$ cat src/rtl/ccd_frame_capture.sv
// Sensor capture stage: registers the raw stream, gates whole frames with start/stop
// requests and emits pixel-valid with exact column/row coordinates and a frame count.
module ccd_frame_capture #(
  parameter int COLUMNS = 1280,
  parameter int CNT_W   = 11
) (
  input  logic             iCLK,
  input  logic             iRST,
  input  logic [11:0]      iDATA,
  input  logic             iFVAL,
  input  logic             iLVAL,
  input  logic             iSTART,
  input  logic             iEND,
  output logic [11:0]      oDATA,
  output logic             oDVAL,
  output logic [CNT_W-1:0] oX_Cont,
  output logic [CNT_W-1:0] oY_Cont,
  output logic [31:0]      oFrame_Cont,
  output logic             oLINE_ERR
);

  typedef enum logic [1:0] {IDLE, WAIT_FRAME, ACTIVE} state_t;

  localparam logic [CNT_W-1:0] X_LAST = CNT_W'(COLUMNS - 1);

  state_t           state, state_nxt;
  logic [11:0]      d_DATA;
  logic             d_FVAL, d_LVAL, p_FVAL, p_LVAL;
  logic             stop_pending, stop_nxt;
  logic             frame_done, start_acc, enter_active;
  logic [CNT_W-1:0] x_cnt, y_cnt;
  logic             fval_rise, fval_fall, lval_fall, pix, short_line;

  assign fval_rise  = d_FVAL & ~p_FVAL;
  assign fval_fall  = ~d_FVAL & p_FVAL;
  assign lval_fall  = ~d_LVAL & p_LVAL;
  assign pix        = (state == ACTIVE) & d_FVAL & d_LVAL;
  assign short_line = (state == ACTIVE) & lval_fall & (x_cnt != '0);

  always_ff @(posedge iCLK or negedge iRST) begin
    if (!iRST) begin
      state        <= IDLE;
      stop_pending <= 1'b0;
    end else begin
      state        <= state_nxt;
      stop_pending <= stop_nxt;
    end
  end

  // iEND has priority over iSTART in every state
  always_comb begin
    state_nxt    = state;
    stop_nxt     = stop_pending;
    frame_done   = 1'b0;
    start_acc    = 1'b0;
    enter_active = 1'b0;
    case (state)
      IDLE: begin
        if (iSTART && !iEND) begin
          state_nxt = WAIT_FRAME;
          stop_nxt  = 1'b0;
          start_acc = 1'b1;
        end
      end
      WAIT_FRAME: begin
        if (iEND) state_nxt = IDLE;
        else if (fval_rise) begin
          state_nxt    = ACTIVE;
          enter_active = 1'b1;
        end
      end
      ACTIVE: begin
        if (iEND)        stop_nxt = 1'b1;
        else if (iSTART) stop_nxt = 1'b0;
        if (fval_fall) begin
          frame_done = 1'b1;
          state_nxt  = stop_nxt ? IDLE : WAIT_FRAME;
        end
      end
      default: state_nxt = IDLE;
    endcase
  end

  always_ff @(posedge iCLK or negedge iRST) begin
    if (!iRST) begin
      d_DATA      <= '0;
      d_FVAL      <= 1'b0;
      d_LVAL      <= 1'b0;
      p_FVAL      <= 1'b0;
      p_LVAL      <= 1'b0;
      oDATA       <= '0;
      oDVAL       <= 1'b0;
      x_cnt       <= '0;
      y_cnt       <= '0;
      oX_Cont     <= '0;
      oY_Cont     <= '0;
      oFrame_Cont <= '0;
      oLINE_ERR   <= 1'b0;
    end else begin
      d_DATA <= iDATA;
      d_FVAL <= iFVAL;
      d_LVAL <= iLVAL;
      p_FVAL <= d_FVAL;
      p_LVAL <= d_LVAL;
      oDATA  <= d_DATA;
      oDVAL  <= pix;

      if (enter_active) begin
        x_cnt <= '0;
        y_cnt <= '0;
      end else if (pix) begin
        oX_Cont <= x_cnt;
        oY_Cont <= y_cnt;
        if (x_cnt == X_LAST) begin
          x_cnt <= '0;
          y_cnt <= y_cnt + CNT_W'(1);
        end else begin
          x_cnt <= x_cnt + CNT_W'(1);
        end
      end else if (short_line) begin
        // truncated line: realign so the next line starts at column 0
        x_cnt <= '0;
        y_cnt <= y_cnt + CNT_W'(1);
      end

      if (frame_done) oFrame_Cont <= oFrame_Cont + 32'd1;

      if (start_acc)       oLINE_ERR <= 1'b0;
      else if (short_line) oLINE_ERR <= 1'b1;
    end
  end

endmodule

$ cat config.mk
export PLATFORM = ihp-sg13g2
export DESIGN_NAME = ccd_frame_capture
export DESIGN_NICKNAME = d
export VERILOG_FILES = /design/src/rtl/ccd_frame_capture.sv
export SDC_FILE = /design/constraint.sdc
export NUM_CORES = 1
export LEC_CHECK = 0
export CORE_MARGIN = 20
export CORE_UTILIZATION = 62
export CTS_BUF_LIST = sg13g2_buf_2 sg13g2_buf_4 sg13g2_buf_8
export CTS_CLUSTER_DIAMETER = 80
export CTS_CLUSTER_SIZE = 5
export DETAILED_ROUTE_END_ITERATION = 8
export DONT_BUFFER_PORTS = 1
export GPL_ROUTABILITY_DRIVEN = 0
export HOLD_SLACK_MARGIN = 0.1
export PLACE_DENSITY = 0.83
export SETUP_SLACK_MARGIN = 0.4
export SLEW_MARGIN = 20
export SYNTH_ARGS = -nofsm -noshare
export SYNTH_HDL_FRONTEND = slang
export SYNTH_SLANG_ARGS = --single-unit
export TNS_END_PERCENT = 100
$ cat constraint.sdc
create_clock -name iCLK -period 1.45 [get_ports iCLK]
set_clock_uncertainty 0.1 [all_clocks]
set_input_delay 0.0725 -clock iCLK [delete_from_list [all_inputs] [get_ports iCLK]]
set_output_delay 0.0725 -clock iCLK [all_outputs]
set_load 0.05 [all_outputs]
==> impl_metrics.tcl, run 1 <==
set metrics [dict create \
    synth_area_um2 8228 \
    vias 3771 \
    synth_nets 414 \
    antenna_found_initial 0 \
    clk_pin_slew_ns 0.04 \
    finalHoldViolCount 109 \
    final_util_pct 87.27 \
    routed_wirelength_mm 18.38 \
    io_pins 86 \
    r2r_end "oFrame_Cont[1]" \
    post-place-ws_ns 0.03971 \
    layout.nets 571 \
    pwr-share-seq_pct 65.8 \
    area.sequential_um2 5391 \
    numCtsBuffers 17 \
    grt_use_total_pct 9.085 \
    post_drt_wl_per_cell_um 32.48 \
    start_util_pct 65.43 \
    areaGrowthSynthToFinish_pct 33.38 \
    cp_max_fo 4 \
    cts_tree "built" \
    postSynthRegisterBits 109 \
    dieArea_um2 24090 \
    hpwl_mm 9.420 \
    rr_worst_depth 11 \
    ys.flop_type "dfrbpq_1" \
    finalCritPeriodShare_pct 102.3 \
    drcViolationCount 0 \
    cts-root-buf "buf_4" \
    criticalPathCategory "flip-flop to flip-flop" \
    drive_gt1_share_pct 24.56 \
    setup_slack_ns -0.03313 \
    grt_overflow 0 \
    ir_drop_uv 6716 \
    slew_headroom_pct 87.05 \
    first_pass_iters 4 \
    power_switching_w 0.002092 \
    rows 29 \
    cap_violations 0 \
    grt_pass1_vias 3571 \
    metal2_length_mm 9.937 \
    critical_path_required_ns 1.56 \
    ys_seq_area_share_pct 64.90 \
    syn_area_per_cell_um2 20.78 \
    core_area_um2 12580 \
    cp-end-kind "flip-flop" \
    vias_per_cell 6.663 \
    rrSetupSlack_ns -0.03 \
    critPathLaunchType "flip-flop" \
    grt_setup_unrepaired "true" \
    timing.rr.start "state[0]" \
    synthCells 396 \
    antenna_left 0 \
    num-fill-cells 310 \
    pwr_density_cell_nw_per_um2 763.8 \
    hp-class "primary input to asynchronous set/reset pin" \
    clock-sinks 109 \
    synth_compound_area_share_pct 8.353 \
    hold_buffers 35 \
    clockBufferDepth 2 \
    slew_violations 0 \
    leakage_nw 219.5 \
    portBuffers 0 \
    dr_wl_metal4_mm 1.065 \
    fmax_ghz 0.6743 \
    grt_pass1_wl_mm 24.75 \
    synth_comb_area_leader "simple AND/OR/NAND/NOR gates" \
    sw_frac_of_total_pct 24.96 \
    final.min_clock_period_ns 1.483 \
    yosys.area_share.simple_pct 14.88 \
    combPwrFrac_pct 13.3 \
    worstMarginPinSlew_ns 0.3247 \
    synth-xor-area-share_pct 5.822 \
    setup_viol_count_final 1 \
    drt_iter0_markers 268 \
    violations "negative hold slack, max-fanout violations, negative setup slack" \
    clock_latency_ns 0.34 \
    antenna_cells 0 \
    die_height_um 155.2 \
    cp.arrival_ns 1.59 \
    dieWidth_um 155.2 \
    fin_hold_ws_ns -0.2548 \
    ys_warn_count 1 \
    pwr-share-clk_pct 20.9 \
    synth_mux_area_share_pct 2.867 \
    status "complete, but fails checks" \
    p_int_w 0.006290 \
    multiInputGateArea_um2 2789 \
    netlist-cell-type-count 29 \
    htreeDepth 4 \
    drv_fanout 1 \
    wl_metal3_mm 7.382 \
    taps 0 \
    grt_max_degree 110 \
]
[flip-flops by register name (all words and copies together), names as in the netlist]
signal        count
oFrame_Cont      32
d_DATA           12
oDATA            12
oX_Cont          11
oY_Cont          11
x_cnt            11
y_cnt            11
state             2
d_FVAL            1
d_LVAL            1
oDVAL             1
oLINE_ERR         1
p_FVAL            1
p_LVAL            1
stop_pending      1
[Yosys cell counts (all sizes together), types with 6 or more instances]
master / number / share of area [%]
dfrbpq: 109 / 65
o21ai: 44 / 4.9
nand3: 31 / 3.4
nand2: 29 / 2.6
xnor2: 26 / 4.6
buf: 20 / 2.0
nor2: 19 / 1.7
inv: 18 / 1.2
mux2: 13 / 2.9
a21oi: 11 / 1.2
nor3: 10 / 1.3
a22oi: 9 / 1.2
nand4: 9 / 1.2
and2: 8 / 0.88
and4: 7 / 1.2
xor2: 7 / 1.2
a21o: 6 / 0.93
[placed cells by master (no fill, tap or decap), types with 4 or more instances in the layout]
cell type | synthesis | layout
buf_4 | 1 | 4
nand2_2 | 0 | 12
nor3_2 | 2 | 8
nor2_1 | 18 | 13
buf_8 | 0 | 34
and2_1 | 8 | 5
a21o_1 | 6 | 6
xor2_1 | 7 | 7
and4_1 | 7 | 5
nand3_1 | 31 | 31
a21oi_1 | 11 | 8
nand4_1 | 9 | 9
nand2_1 | 29 | 17
buf_1 | 13 | 82
dfrbpq_2 | 0 | 28
xnor2_1 | 26 | 26
a22oi_1 | 9 | 9
o21ai_1 | 44 | 44
buf_2 | 6 | 22
dfrbpq_1 | 109 | 81
nor2_2 | 1 | 6
inv_1 | 18 | 20
mux2_1 | 13 | 13
buf_16 | 0 | 10
dlygate4sd3_1 | 0 | 35
[per-stage QoR]
step	hold slack [ns]	instances	setup TNS, ns	cell area [µm²]	power, W
after floorplan	0.004730	396	0	8488	0.006065
after global placement	0.004903	430	0	8609	0.006255
after detailed placement	0.004954	430	0	8609	0.006296
after CTS	-0.2127	542	0	10430	0.008167
after global routing	-0.2382	566	-0.1169	10980	0.008643
final	-0.2548	566	-0.03313	10980	0.008383
[power groups by stage]
stage	Combinational, W	Clock [W]	Sequential (W)
finish	0.00111	0.00175	0.00552
global route	0.00120	0.00187	0.00557
CTS	0.000935	0.00173	0.00550
detailed placement	0.000726	0	0.00557
global placement	0.000697	0	0.00556
floorplan	0.000567	0	0.00550
[cells by family after synthesis]
family                 Yosys count
buffers and inverters           38
AND/OR/NAND/NOR                132
XOR/XNOR                        33
flip-flops                     109
multiplexers                    13
AO/OA/AOI/OAI                   71
[repair_timing]
action,4_1_cts,5_1_grt
hold endpoints to repair,134,109
setup buffers,45,24
gates cloned,0,0
endpoints found under the setup margin,70,77
resized for setup,52,51
pin swaps,15,18
[worst max-delay path by stage]
stage          slack, ns               to  depth (start not counted)             from
2_1_floorplan       0.09  oFrame_Cont[31]                          5  oFrame_Cont[16]
3_3_place_gp        0.09  oFrame_Cont[31]                          5         state[0]
3_5_place_dp        0.04  oFrame_Cont[31]                          5         state[0]
4_1_cts             0.18  oFrame_Cont[21]                          7         state[0]
5_1_grt            -0.11   oFrame_Cont[1]                         11         state[0]
6_report           -0.03   oFrame_Cont[1]                         11         state[0]
[routing by layer]
layer / up-vias / global-route usage, % / share of wire [%]
Metal5: - / 0 / 0
Metal4: 0 / 0.2111 / 5.8
Metal3: 176 / 12.93 / 40
Metal2: 1806 / 24.68 / 54
Metal1: 1789 / - / -
[layout make-up]
class                      count  area share, %
clock buffer                  29          4.563
multi-input combinational    249          25.41
sequential                   109          49.12
clock inverter                 3         0.1488
inverter                      18         0.9092
timing repair buffer         158          19.85
[worst max-delay path, cell delays in order (launching register included)]
cell	delay, ns
dfrbpq_2	0.20
nand3b_1	0.20
buf_1	0.12
buf_1	0.07
buf_1	0.08
buf_1	0.09
buf_1	0.09
buf_1	0.08
buf_1	0.07
buf_1	0.07
nand2b_1	0.09
xnor2_1	0.11
(Power assumes the default switching activity.)
==> run 2, diff against run 1 <==
--- a/config.mk
+++ b/config.mk
@@ -5,8 +5,7 @@
 export SDC_FILE = /design/constraint.sdc
 export NUM_CORES = 1
 export LEC_CHECK = 0
-export CORE_MARGIN = 20
-export CORE_UTILIZATION = 62
+export CORE_UTILIZATION = 56
 export CTS_BUF_LIST = sg13g2_buf_2 sg13g2_buf_4 sg13g2_buf_8
 export CTS_CLUSTER_DIAMETER = 80
 export CTS_CLUSTER_SIZE = 5
@@ -14,7 +13,7 @@
 export DONT_BUFFER_PORTS = 1
 export GPL_ROUTABILITY_DRIVEN = 0
 export HOLD_SLACK_MARGIN = 0.1
-export PLACE_DENSITY = 0.83
+export PLACE_DENSITY = 0.79
 export SETUP_SLACK_MARGIN = 0.4
 export SLEW_MARGIN = 20
 export SYNTH_ARGS = -nofsm -noshare
==> constraint.sdc (replaced) <==
create_clock -name iCLK -period 1.3 [get_ports iCLK]
set_clock_uncertainty 0.1 [all_clocks]
set_input_delay 0.065 -clock iCLK [delete_from_list [all_inputs] [get_ports iCLK]]
set_output_delay 0.065 -clock iCLK [all_outputs]
set_load 0.05 [all_outputs]
==> run 2 against run 1 <==
  * The flow still finishes with violations (negative hold slack, max-fanout violations, negative setup slack)
  * Design area rose by 3.4%
  * Wire length fell by 6.1%
  * Hold slack got worse by 0.018 ns
  * Final cell count rose by 2.1%
  * Critical path depth fell by 4
  * Setup slack improved by 0.0055 ns
  * Clock power rose by 11%
  * Die area rose by 1.3%
  * Sequential power rose by 11%
  * Non-clock buffer count rose by 12
  * Core utilization fell by 6.9 points
  * Critical path type unchanged
  * Largest cell class unchanged
==> impl_metrics.tcl, run 2 (synthesized netlist as in run 1, its figures left out) <==
set metrics [dict create \
    tns_ns -0.07277 \
    cp.arrival_ns 1.43 \
    cp-end-kind "flip-flop" \
    post-place-ws_ns -0.04530 \
    power_switching_w 0.002285 \
    clock-sinks 109 \
    drv_fanout 1 \
    critPathLaunchType "flip-flop" \
    pwr_density_cell_nw_per_um2 826.8 \
    status "complete, but fails checks" \
    mostFrequentLayoutCell "dfrbpq_1" \
    routed_wirelength_mm 17.26 \
    cap_violations 0 \
    post_drt_wl_per_cell_um 29.86 \
    antenna_left 0 \
    finalCritPeriodShare_pct 102.1 \
    cp_top_family "simple AND/OR/NAND/NOR gates" \
    fmax_ghz 0.7532 \
    vias 3680 \
    core_area_um2 14120 \
    reg_top3 "oFrame_Cont x32, d_DATA x12, oDATA x12" \
    hpwl_mm 9.740 \
    clock_latency_ns 0.34 \
    finalHoldViolCount 109 \
    start_util_pct 58.28 \
    taps 0 \
    antenna_cells 0 \
    dieArea_um2 24400 \
    clockBufferDepth 2 \
    regMostFlops "oFrame_Cont" \
    slew_violations 0 \
    pwr-share-clk_pct 20.8 \
    areaGrowthSynthToFinish_pct 37.91 \
    place_inst 448 \
    criticalPathCategory "flip-flop to flip-flop" \
    dieWidth_um 156.2 \
    cts-root-buf "buf_4" \
    violations "negative hold slack, max-fanout violations, negative setup slack" \
    sw_frac_of_total_pct 24.36 \
    largest_reg_flops 32 \
    grt_max_degree 110 \
    rows 31 \
    grt_use_total_pct 8.596 \
    antenna_found_initial 0 \
    grt_overflow 0 \
    first_pass_iters 4 \
    grt_pass1_vias 3592 \
    final_cells 578 \
    htreeDepth 4 \
    clk_pin_slew_ns 0.04 \
    p_int_w 0.007097 \
    setup_viol_count_final 6 \
    cpPeakStageDelay_ns 0.22 \
    numCtsBuffers 17 \
    cts_tree "built" \
    slew_headroom_pct 89.30 \
    grt_setup_unrepaired "true" \
    hold_buffers 35 \
    io_pins 86 \
    cp_slowest_cell "dfrbpq_2" \
    vias_per_cell 6.367 \
    leakage_nw 293.4 \
    die_height_um 156.2 \
    path_cells "nor2b_2, nand3_1, inv_2, and4_1, buf_2, o21ai_1, a22oi_1" \
    layout_common_cells "81 x dfrbpq_1, 48 x buf_1, 47 x buf_8" \
    ir_drop_uv 14930 \
    drcViolationCount 0 \
    final.min_clock_period_ns 1.328 \
    fin_hold_ws_ns -0.2725 \
    grt_pass1_wl_mm 24.07 \
    critPathBufInv 2 \
    setup_slack_ns -0.02759 \
    portBuffers 0 \
    drive_gt1_share_pct 33.04 \
    combPwrFrac_pct 14.1 \
    drt_iter0_markers 282 \
    critical_path_required_ns 1.40 \
    cp_max_fo 5 \
    layout.nets 583 \
    hp-class "primary input to asynchronous set/reset pin" \
    worstMarginPinSlew_ns 0.2683 \
    pwr-share-seq_pct 65.1 \
]
## run 2: cell count changes in the layout (fill, tap and decap cells not counted), sizes merged
cell	change
buf	+12
## run 2: timing repair
action	4_1_cts	5_1_grt
setup buffers	41	22
resized for setup	111	66
cloned	0	0
hold endpoints to repair	134	109
setup endpoints to repair	108	98
pin swaps	40	38
## run 2: metal layers
layer | up-vias | track usage (%) | routed length (µm)
Metal3 | 139 | 12.61 | 6616
Metal2 | 1724 | 22.87 | 9938
Metal4 | 0 | 0.07491 | 705
Metal5 | - | 0 | 0
Metal1 | 1817 | - | -
## run 2: worst paths after layout
| check | endpoint | slack, ns | cells past startpoint | start |
|---|---|---|---|---|
| max | y_cnt[1] | -0.03 | 7 | state[1] |
| min | d_DATA[9] | -0.27 | 0 | iRST |
| max reg2reg | y_cnt[1] | -0.03 | 7 | state[1] |
| min reg2reg | oDATA[7] | 0.10 | 0 | d_DATA[7] |
| max in group asynchronous | d_DATA[5] | 1.23 | 0 | iRST |
| min in group iCLK | oDATA[7] | 0.10 | 0 | d_DATA[7] |
## run 2: power by group through the flow
stage          registers (W)  logic (W)  clock network, W
3_5_place_dp         0.00614   0.000941                 0
4_1_cts              0.00611    0.00118           0.00196
3_3_place_gp         0.00613   0.000885                 0
2_1_floorplan        0.00613   0.000643                 0
6_report             0.00611    0.00132           0.00195
5_1_grt              0.00617    0.00145           0.00210
## run 2: through the flow
stage	area, µm²	total power (W)	util, %
after CTS	10700	0.009247	75.81
final	11350	0.009382	80.38
after global routing	11350	0.009714	80.38
after detailed placement	8764	0.007079	62.07
after global placement	8764	0.007014	62.07
after floorplan	8580	0.006777	-
## run 2: area by class of cell
| type | instances | area, µm² |
|---|---|---|
| clock buffer | 29 | 500.8 |
| clock inverter | 3 | 16.33 |
| fill | 461 | 2771 |
| inverter | 18 | 99.79 |
| multi-input combinational | 249 | 2809 |
| sequential | 109 | 5391 |
| timing repair buffer | 170 | 2531 |
## run 2: worst reg2reg max path, stage by stage (launching register included)
cell and delay, ns:
dfrbpq_2 0.22, nor2b_2 0.14, nand3_1 0.16, inv_2 0.08, and4_1 0.19, buf_2 0.12, o21ai_1 0.07, a22oi_1 0.11
